==> src/rtl/snake_pkg.sv <==
// Shared Snake grid constants, food placer state encoding and coordinate wrap helpers.
// Coordinates are unsigned; the wrap helpers fold raw LFSR samples back onto the grid.
package snake_pkg;

    localparam int H_CELLS    = 160;
    localparam int V_CELLS    = 120;
    localparam int X_BITS     = 8;
    localparam int Y_BITS     = 7;
    localparam int GRID_CELLS = H_CELLS * V_CELLS;
    localparam int SCAN_BITS  = 15;

    typedef enum logic [2:0] {
        IDLE,
        SAMPLE,
        QUERY,
        WAIT,
        SCAN
    } food_state_t;

    // Raw samples are at most one grid width above range, so one subtraction is a full modulo
    function automatic logic [X_BITS-1:0] wrap_x(input logic [X_BITS-1:0] x);
        return (x >= X_BITS'(H_CELLS)) ? x - X_BITS'(H_CELLS) : x;
    endfunction

    function automatic logic [Y_BITS-1:0] wrap_y(input logic [Y_BITS-1:0] y);
        return (y >= Y_BITS'(V_CELLS)) ? y - Y_BITS'(V_CELLS) : y;
    endfunction

endpackage

==> src/rtl/grid_step.sv <==
// Combinational raster increment over the play grid: X first, wrapping into Y, wrapping to (0, 0).
// Inputs are expected to already lie on the grid.
module grid_step
    import snake_pkg::*;
(
    input  logic [X_BITS-1:0] x,
    input  logic [Y_BITS-1:0] y,
    output logic [X_BITS-1:0] next_x,
    output logic [Y_BITS-1:0] next_y
);

    always_comb begin
        next_x = x + 1'b1;
        next_y = y;
        if (x == X_BITS'(H_CELLS - 1)) begin
            next_x = '0;
            next_y = (y == Y_BITS'(V_CELLS - 1)) ? '0 : y + 1'b1;
        end
    end

endmodule

==> src/rtl/food_placer.sv <==
// Turns free-running LFSR samples into a legal, unoccupied food cell, falling back to a
// raster scan after repeated rejections and flagging FULL when no free cell remains.
module food_placer
    import snake_pkg::*;
#(
    parameter int MAX_TRIES = 16,
    parameter int RESET_X   = 80,
    parameter int RESET_Y   = 60
) (
    input  logic              CLK,
    input  logic              RESET,
    input  logic              REQ,
    input  logic [X_BITS-1:0] RAND_X,
    input  logic [Y_BITS-1:0] RAND_Y,
    output logic [X_BITS-1:0] QUERY_X,
    output logic [Y_BITS-1:0] QUERY_Y,
    input  logic              OCCUPIED,
    output logic [X_BITS-1:0] TARGET_X,
    output logic [Y_BITS-1:0] TARGET_Y,
    output logic              VALID,
    output logic              BUSY,
    output logic              DONE,
    output logic              FULL
);

    localparam int TRY_BITS = $clog2(MAX_TRIES) + 1;

    food_state_t state, state_nxt;

    logic                 req_q;
    logic [X_BITS-1:0]    cand_x;
    logic [Y_BITS-1:0]    cand_y;
    logic [X_BITS-1:0]    step_x;
    logic [Y_BITS-1:0]    step_y;
    logic [TRY_BITS-1:0]  try_cnt;
    logic [SCAN_BITS-1:0] scan_cnt;
    logic                 scan_mode;

    logic rand_in_range;
    logic try_last;
    logic start;
    logic try_inc;
    logic go_scan;
    logic load_target;
    logic set_full;

    assign rand_in_range = (RAND_X < X_BITS'(H_CELLS)) && (RAND_Y < Y_BITS'(V_CELLS));
    assign try_last      = (try_cnt == TRY_BITS'(MAX_TRIES - 1));

    grid_step u_grid_step (
        .x      (wrap_x(cand_x)),
        .y      (wrap_y(cand_y)),
        .next_x (step_x),
        .next_y (step_y)
    );

    always_ff @(posedge CLK) begin
        if (RESET) begin
            state <= IDLE;
        end else begin
            state <= state_nxt;
        end
    end

    always_comb begin
        state_nxt   = state;
        start       = 1'b0;
        try_inc     = 1'b0;
        go_scan     = 1'b0;
        load_target = 1'b0;
        set_full    = 1'b0;
        case (state)
            IDLE: begin
                if (req_q) begin
                    state_nxt = SAMPLE;
                    start     = 1'b1;
                end
            end
            SAMPLE: begin
                if (rand_in_range) begin
                    state_nxt = QUERY;
                end else begin
                    try_inc = 1'b1;
                    if (try_last) begin
                        state_nxt = SCAN;
                        go_scan   = 1'b1;
                    end
                end
            end
            QUERY: begin
                state_nxt = WAIT;
            end
            WAIT: begin
                if (!OCCUPIED) begin
                    state_nxt   = IDLE;
                    load_target = 1'b1;
                end else if (scan_mode) begin
                    state_nxt = SCAN;
                end else begin
                    try_inc = 1'b1;
                    if (try_last) begin
                        state_nxt = SCAN;
                        go_scan   = 1'b1;
                    end else begin
                        state_nxt = SAMPLE;
                    end
                end
            end
            SCAN: begin
                if (scan_cnt == SCAN_BITS'(GRID_CELLS)) begin
                    state_nxt = IDLE;
                    set_full  = 1'b1;
                end else begin
                    state_nxt = QUERY;
                end
            end
            default: begin
                state_nxt = IDLE;
            end
        endcase
    end

    // REQ passes through one register, and only while idle, so requests during a placement are dropped
    always_ff @(posedge CLK) begin
        if (RESET) begin
            req_q     <= 1'b0;
            cand_x    <= '0;
            cand_y    <= '0;
            try_cnt   <= '0;
            scan_cnt  <= '0;
            scan_mode <= 1'b0;
            QUERY_X   <= '0;
            QUERY_Y   <= '0;
            TARGET_X  <= X_BITS'(RESET_X);
            TARGET_Y  <= Y_BITS'(RESET_Y);
            VALID     <= 1'b1;
            BUSY      <= 1'b0;
            DONE      <= 1'b0;
            FULL      <= 1'b0;
        end else begin
            req_q <= REQ && (state == IDLE) && !req_q;
            DONE  <= load_target;
            if (start) begin
                BUSY      <= 1'b1;
                VALID     <= 1'b0;
                FULL      <= 1'b0;
                try_cnt   <= '0;
                scan_cnt  <= '0;
                scan_mode <= 1'b0;
            end
            if (state == SAMPLE) begin
                cand_x <= RAND_X;
                cand_y <= RAND_Y;
            end
            if (try_inc) begin
                try_cnt <= try_cnt + 1'b1;
            end
            if (go_scan) begin
                scan_mode <= 1'b1;
            end
            if (state == QUERY) begin
                QUERY_X <= cand_x;
                QUERY_Y <= cand_y;
            end
            if (state == SCAN && !set_full) begin
                cand_x   <= step_x;
                cand_y   <= step_y;
                scan_cnt <= scan_cnt + 1'b1;
            end
            // The target is taken from the address the store just confirmed free
            if (load_target) begin
                TARGET_X <= QUERY_X;
                TARGET_Y <= QUERY_Y;
                VALID    <= 1'b1;
                BUSY     <= 1'b0;
            end
            if (set_full) begin
                FULL <= 1'b1;
                BUSY <= 1'b0;
            end
        end
    end

endmodule

==> config.mk <==
export PLATFORM = ihp-sg13g2
export DESIGN_NAME = food_placer
export DESIGN_NICKNAME = d
export VERILOG_FILES = /design/src/rtl/snake_pkg.sv /design/src/rtl/grid_step.sv /design/src/rtl/food_placer.sv
export SDC_FILE = /design/constraint.sdc
export NUM_CORES = 1
export LEC_CHECK = 0
export BUFFER_PORTS_ARGS = -buffer_cell sg13g2_buf_2
export CAP_MARGIN = 20
export CORE_UTILIZATION = 40
export CTS_BUF_LIST = sg13g2_buf_2
export DETAILED_ROUTE_END_ITERATION = 10
export GPL_TIMING_DRIVEN = 0
export PLACE_DENSITY = 0.55
export SETUP_SLACK_MARGIN = 0.3
export SYNTH_ARGS = -nofsm -noshare
export SYNTH_HDL_FRONTEND = slang
export SYNTH_SLANG_ARGS = --single-unit
==> constraint.sdc <==
create_clock -name CLK -period 3 [get_ports CLK]
set_input_delay 0.15 -clock CLK [delete_from_list [all_inputs] [get_ports CLK]]
set_output_delay 0.15 -clock CLK [all_outputs]
set_load 0.05 [all_outputs]
==> flow_summary_export.csv, run 1 <==
group,metric,value,unit
global_route,overflow,0,
timing,worst_pin_slew,0.3887,ns
global_route,grt_max_degree,17,
pwr,comb_power_share,7.7,%
pwr,pwr-share-clk,19.0,%
final_layout,drive_above_1_share,13.69,%
yosys,yosys.area.top_type,"dfrbpq_1",
global_route,gr-usage-all-layers,8.235,%
yosys,synth_cell_types,36,
yosys,synthesis.area,7816,µm²
clock_tree,cts_root_buf,"buf_2",
worst_setup_path,slowest_delay,0.25,ns
clock_tree,cts_resized,0,
clock_tree,cts_setup_buffers,0,
floorplan,die_h,174.8,µm
timing,rsz0062_at_grt,"false",
clock_tree,cts_tree,"built",
status,status,"complete, but fails checks",
timing,max-slew-margin-rel,84.50,%
yosys,yosys_warnings,1,
place,finalWeightedCongestion,0.4668,
routing,post_drt_wl_per_cell,25.93,µm
final_layout,diodes,0,
worst_setup_path,critPathRequiredTime,3.22,ns
timing,setup_violations,0,
timing,finalCritPeriodShare,56.97,%
yosys,netlist_instances,515,
floorplan,core-area,18940,µm²
timing,finalSetupTns,0,ns
global_route,first_global_vias,4021,
floorplan,dieArea,30550,µm²
global_route,antenna_found_initial,0,
clock_tree,cts_buffer_depth,2,
clock_tree,worstSkewPairLatency,0.34,ns
run,maxCapViolations,0,
status,violations,"fanout limit",
floorplan,ios,53,
clock_tree,htreeDepth,4,
worst_setup_path,critPathArrivalTime,1.93,ns
timing,final-hold-violation-count,0,
yosys,syn-mean-instance-area,15.18,µm²
floorplan,num_tap_cells,0,
routing,wl_metal3,7617,µm
place,io_buffers,52,
worst_hold_path,min_path_type,"in -> reg",
place,dp_hpwl,14190,µm
yosys,yosys.area.top_type_share,46.38,%
floorplan,start_util,41.26,%
clock_tree,ctsHoldBuffers,1,
worst_setup_path,cpMostUsedCell,"buf_8",
yosys,synthTopCellsByCount,"97 x nand2_1, 74 x dfrbpq_1, 52 x a21oi_1",
worst_hold_path,worstHoldPathCells,3,
routing,drt.antenna.violating_nets,0,
pwr,ir_drop,4179,µV
final_layout,utilization,49.01,%
yosys,dominantRegCellSynth,"dfrbpq_1",
yosys,ys_seq_elements,74,
final_layout,fill_cells,1177,
routing,via_per_inst,5.896,
final_layout,synthToLayoutAreaGrowth,18.78,%
global_route,grt_pass1_wl,27990,µm
pwr,netSwitchingFraction,17.88,%
clock_tree,clk_pin_slew,0.06,ns
routing,dr.pass1.iters,6,
routing,remaining_drc_errors,0,
timing,clock_skew,0.02278,ns
final_layout,fin_nets,709,
pwr,p_seq_share,73.3,%
pwr,power_density,197.3,nW/µm²
pwr,power.leakage,0.6304,µW
clock_tree,cts_sinks,74,
worst_setup_path,startpoint_type,"register",
yosys,yosysMostFrequentCell,"nand2_1",
worst_setup_path,crit_chain,"buf_8, or4_1, nor4_2, a21o_1, buf_8, buf_16, buf_1, nor2_1, mux2_1",
floorplan,row_count,36,
clock_tree,cts_inserted_buffers,17,
yosys,ys_seq_area_share,46.38,%
worst_setup_path,end_kind,"register",
timing,fmax,585.1,MHz
floorplan,die_w,174.8,µm
timing,period_needed,1.709,ns
timing,slew_violations,0,
routing,top_layer,"Metal5",
yosys,synth_area_leaders,"dfrbpq_1 46%, nand2_1 9.0%, a21oi_1 6.0%",
routing,dr_wl_metal4,715,µm
pwr,power_switching,327.6,µW
worst_setup_path,crit_type,"reg -> reg",
routing,wl_metal2,9620,µm
routing,drt-total-wl,18000,µm
routing,drt_iter0_drc,205,
worst_setup_path,crit_slowest_cell,"nor4_2",
pwr,p_int,1504,µW
worst_setup_path,critPathMaxFanout,8,
worst_setup_path,r2r_cells,9,
timing,fanout_violations,1,
routing,via_count,4092,
sequential cells by signal (all words and copies together) (netlist names), 3 cells and up:
signal	cells
QUERY_X	8
QUERY_Y	7
TARGET_X	8
TARGET_Y	7
cand_x	8
cand_y	7
scan_cnt	15
state	3
try_cnt	5
layout by cell type (no fill, tap or decap), types with 8 or more instances in the layout:
cell	count
and2_1	19
a22oi_1	8
nand2b_1	8
dfrbpq_1	74
nand4_1	16
a21oi_1	52
buf_2	79
inv_1	18
mux2_1	8
nand2_1	97
nand3_1	26
tiehi	74
nor3_1	17
o21ai_1	38
a221oi_1	8
nor2b_1	15
nor2_1	24
buf_1	53
cell families (layout without fill, tap and decap cells):
logic type	count (synthesis)	after routing	share of synthesized area, %
DFF	74	74	46.38
AOI/OAI and AO/OA	113	113	14.20
other	1	74	0.09285
and+or+nand+nor	254	254	28.44
xor gates and xnor gates	6	6	1.114
buffers and inverters	59	165	7.916
muxes	8	8	1.857
final cells by class:
class                      count  area, µm²  area share (%)
buffer                        47      553.4           5.961
inverter                      12      65.32          0.7035
clock inverter                 6      32.66          0.3518
sequential                    74       3625           39.05
multi-input combinational    381       3565           38.40
timing repair buffer          83      751.2           8.091
clock buffer                  17      154.2           1.661
tie                           74      537.1           5.785
through the flow:
stage	instance area (µm²)	hold WS (ns)	std cells	setup slack, ns	power, µW
floorplan	8346	0.2455	588	1.752	1454
global placement	8818	0.2847	640	1.549	1494
detailed placement	8999	0.2895	665	1.291	1504
CTS	9203	0.006080	689	1.273	1845
global route	9284	0.001927	694	1.141	1903
finish	9284	0.04538	694	1.291	1832
path summary, 6_finish.rpt:
path         slack (ns)     endpoint   startpoint
max                1.29  scan_cnt[0]  scan_cnt[0]
min                0.05    cand_x[0]    RAND_X[0]
max reg2reg        1.29  scan_cnt[0]  scan_cnt[0]
min reg2reg        0.31  TARGET_X[0]   QUERY_X[0]
power by group through the flow:
stage | logic, µW | clock network [µW] | registers [µW]
after global routing | 158 | 405 | 1340
final | 142 | 347 | 1340
after detailed placement | 136 | 0 | 1370
after CTS | 137 | 367 | 1340
after global placement | 126 | 0 | 1370
after floorplan | 84.4 | 0 | 1370
routing by layer:
layer / up-vias / global-route usage, %
Metal1: 2108 / -
Metal2: 1864 / 21.64
Metal3: 116 / 12.29
Metal4: 4 / 0.1038
Metal5: - / 0
critical path: cells and delay by family (launching register included):
family	cells	cell delay, ns
multiplexers	1	0.14
AND/OR/NAND/NOR	3	0.61
buffers and inverters	4	0.45
AO/OA/AOI/OAI	1	0.20
flip-flops	1	0.20
Note: power is estimated with default switching activity, not from simulation.
==> inputs of run 2 (changes only) <==
--- a/config.mk
+++ b/config.mk
@@ -11,7 +11,7 @@
 export CTS_BUF_LIST = sg13g2_buf_2
 export DETAILED_ROUTE_END_ITERATION = 10
 export GPL_TIMING_DRIVEN = 0
-export PLACE_DENSITY = 0.55
+export PLACE_DENSITY = 0.57
 export SETUP_SLACK_MARGIN = 0.3
 export SYNTH_ARGS = -nofsm -noshare
 export SYNTH_HDL_FRONTEND = slang
==> constraint.sdc (replaced) <==
create_clock -name CLK -period 1.4 [get_ports CLK]
set_input_delay 0.07 -clock CLK [delete_from_list [all_inputs] [get_ports CLK]]
set_output_delay 0.07 -clock CLK [all_outputs]
set_load 0.05 [all_outputs]
==> flow_summary_export.csv, run 2 (same netlist as run 1, synthesis figures left out) <==
group,metric,value,unit
status,status,"complete, but fails checks",
clock_tree,cts_tree,"built",
timing,finalSetupTns,0,ns
worst_setup_path,critPathRequiredTime,1.61,ns
timing,worst_pin_slew,0.2629,ns
timing,final-hold-violation-count,0,
final_layout,final_cell_mix,"99 x buf_2, 74 x tiehi, 73 x nand2_1, 67 x dfrbpq_1, 50 x buf_1",
place,finalWeightedCongestion,0.4717,
global_route,grt_max_degree,17,
clock_tree,clk_pin_slew,0.08,ns
timing,fin_ws,0.07781,ns
floorplan,ios,53,
final_layout,layoutNonFillerInstCount,757,
final_layout,drive_above_1_share,28.67,%
worst_setup_path,reg2reg_slack,0.08,ns
global_route,antenna_found_initial,0,
worst_setup_path,end_kind,"register",
routing,via_per_inst,5.753,
routing,drt-total-wl,19580,µm
worst_setup_path,crit_buf_inv,5,
worst_setup_path,crit_slowest_cell,"dfrbpq_1",
clock_tree,cts_inserted_buffers,17,
timing,rsz0062_at_grt,"true",
timing,max-slew-margin-rel,89.52,%
timing,period_needed,1.322,ns
floorplan,core-area,18940,µm²
timing,finalCritPeriodShare,94.44,%
place,dp.cells,665,
routing,dr_wl_metal4,1239,µm
routing,wl_metal3,7740,µm
routing,wl_metal2,10600,µm
status,violations,"fanout limit",
global_route,first_global_vias,4124,
floorplan,dieArea,30550,µm²
floorplan,die_h,174.8,µm
final_layout,diodes,0,
floorplan,die_w,174.8,µm
worst_hold_path,min_path_type,"in -> reg",
floorplan,num_tap_cells,0,
global_route,overflow,0,
floorplan,row_count,36,
global_route,grt_pass1_wl,29090,µm
clock_tree,worstSkewPairLatency,0.35,ns
routing,via_count,4355,
worst_setup_path,critical_path.top_delay_family,"buffers and inverters",
clock_tree,cts_root_buf,"buf_2",
worst_setup_path,slowest_delay,0.20,ns
final_layout,final_common_cell,"buf_2",
global_route,gr-usage-all-layers,8.557,%
worst_setup_path,crit_type,"reg -> reg",
final_layout,top_register,"scan_cnt",
routing,remaining_drc_errors,0,
run,maxCapViolations,0,
final_layout,largest_reg_flops,15,
clock_tree,cts_sinks,74,
place,place_ws,-0.2626,ns
final_layout,fin_nets,763,
final_layout,utilization,57.92,%
timing,clock_skew,0.01822,ns
timing,setup_violations,0,
final_layout,fill_cells,1074,
routing,drt_iter0_drc,344,
routing,post_drt_wl_per_cell,25.87,µm
pwr,ir_drop,4667,µV
pwr,p_total,4163,µW
pwr,power.leakage,0.5679,µW
place,io_buffers,52,
worst_setup_path,critPathArrivalTime,1.54,ns
final_layout,synthToLayoutAreaGrowth,40.37,%
pwr,power_density,379.4,nW/µm²
routing,drt.antenna.violating_nets,0,
clock_tree,cts_buffer_depth,2,
floorplan,start_util,41.26,%
worst_setup_path,startpoint_type,"register",
clock_tree,htreeDepth,4,
place,dp_hpwl,13970,µm
timing,slew_violations,0,
worst_setup_path,crit_chain,"buf_8, or4_1, nor4_2, buf_1, a21o_1, buf_8, buf_16, buf_16, a21oi_2, a221oi_1",
worst_setup_path,critPathMaxFanout,8,
timing,fanout_violations,1,
routing,dr.pass1.iters,5,
timing,fmax,756.3,MHz
[run 2: changes by cell type in the layout (fill, tap and decap cells not counted), sizes merged]
cell and delta:
buf +55, dlygate4sd3 +8
[run 2: timing repair]
action                                 4_1_cts  5_1_grt
pin swaps                                   20       27
gates resized for setup                     88       80
setup endpoints to repair                   63       66
setup buffers                               28       18
endpoints found under the hold margin       11        2
hold buffers                                12        2
[run 2: metal layers]
layer / GRT usage [%] / part of all wire, % / vias to the layer above
Metal5: 0 / 0 / -
Metal4: 0.1038 / 6.3 / 0
Metal3: 12.33 / 40 / 175
Metal2: 23.06 / 54 / 1955
Metal1: - / - / 2225
[run 2: final timing paths]
path / start / to / cells past startpoint
hold / removal: RAND_X[7] / cand_x[7] / 4
setup reg to reg: scan_cnt[0] / cand_y[5] / 10
hold reg to reg: TARGET_X[0] / TARGET_X[0] / 2
setup / recovery: scan_cnt[0] / cand_y[5] / 10
[run 2: where the power goes]
part | switching [µW] | internal (µW)
registers | 21.2 | 2850
logic | 205 | 170
clock network | 542 | 371
[run 2: area by class of cell]
cell class                 instances  area [µm²]  area share, %
buffer                            47       811.0          7.392
clock buffer                      26       235.9          2.150
clock inverter                     6       32.66         0.2977
inverter                          12       65.32         0.5953
multi-input combinational        381        3832          34.93
sequential                        74        3638          33.16
tie                               74       537.1          4.895
timing repair buffer             137        1820          16.59
[run 2: worst min-delay path: cells and delay by family]
family	cells	cell delay, ns
buf+inv	1	0.07
mux	1	0.09
compound gates	1	0.06
simple gates	1	0.04
[run 2: per-stage QoR]
stage | instance area, µm² | hold WS [ns]
2_1_floorplan | 8350 | 0.1655
3_3_place_gp | 8822 | 0.2324
3_5_place_dp | 9003 | 0.2361
4_1_cts | 10230 | 0.01070
5_1_grt | 10970 | 0.01273
6_report | 10970 | 0.04776
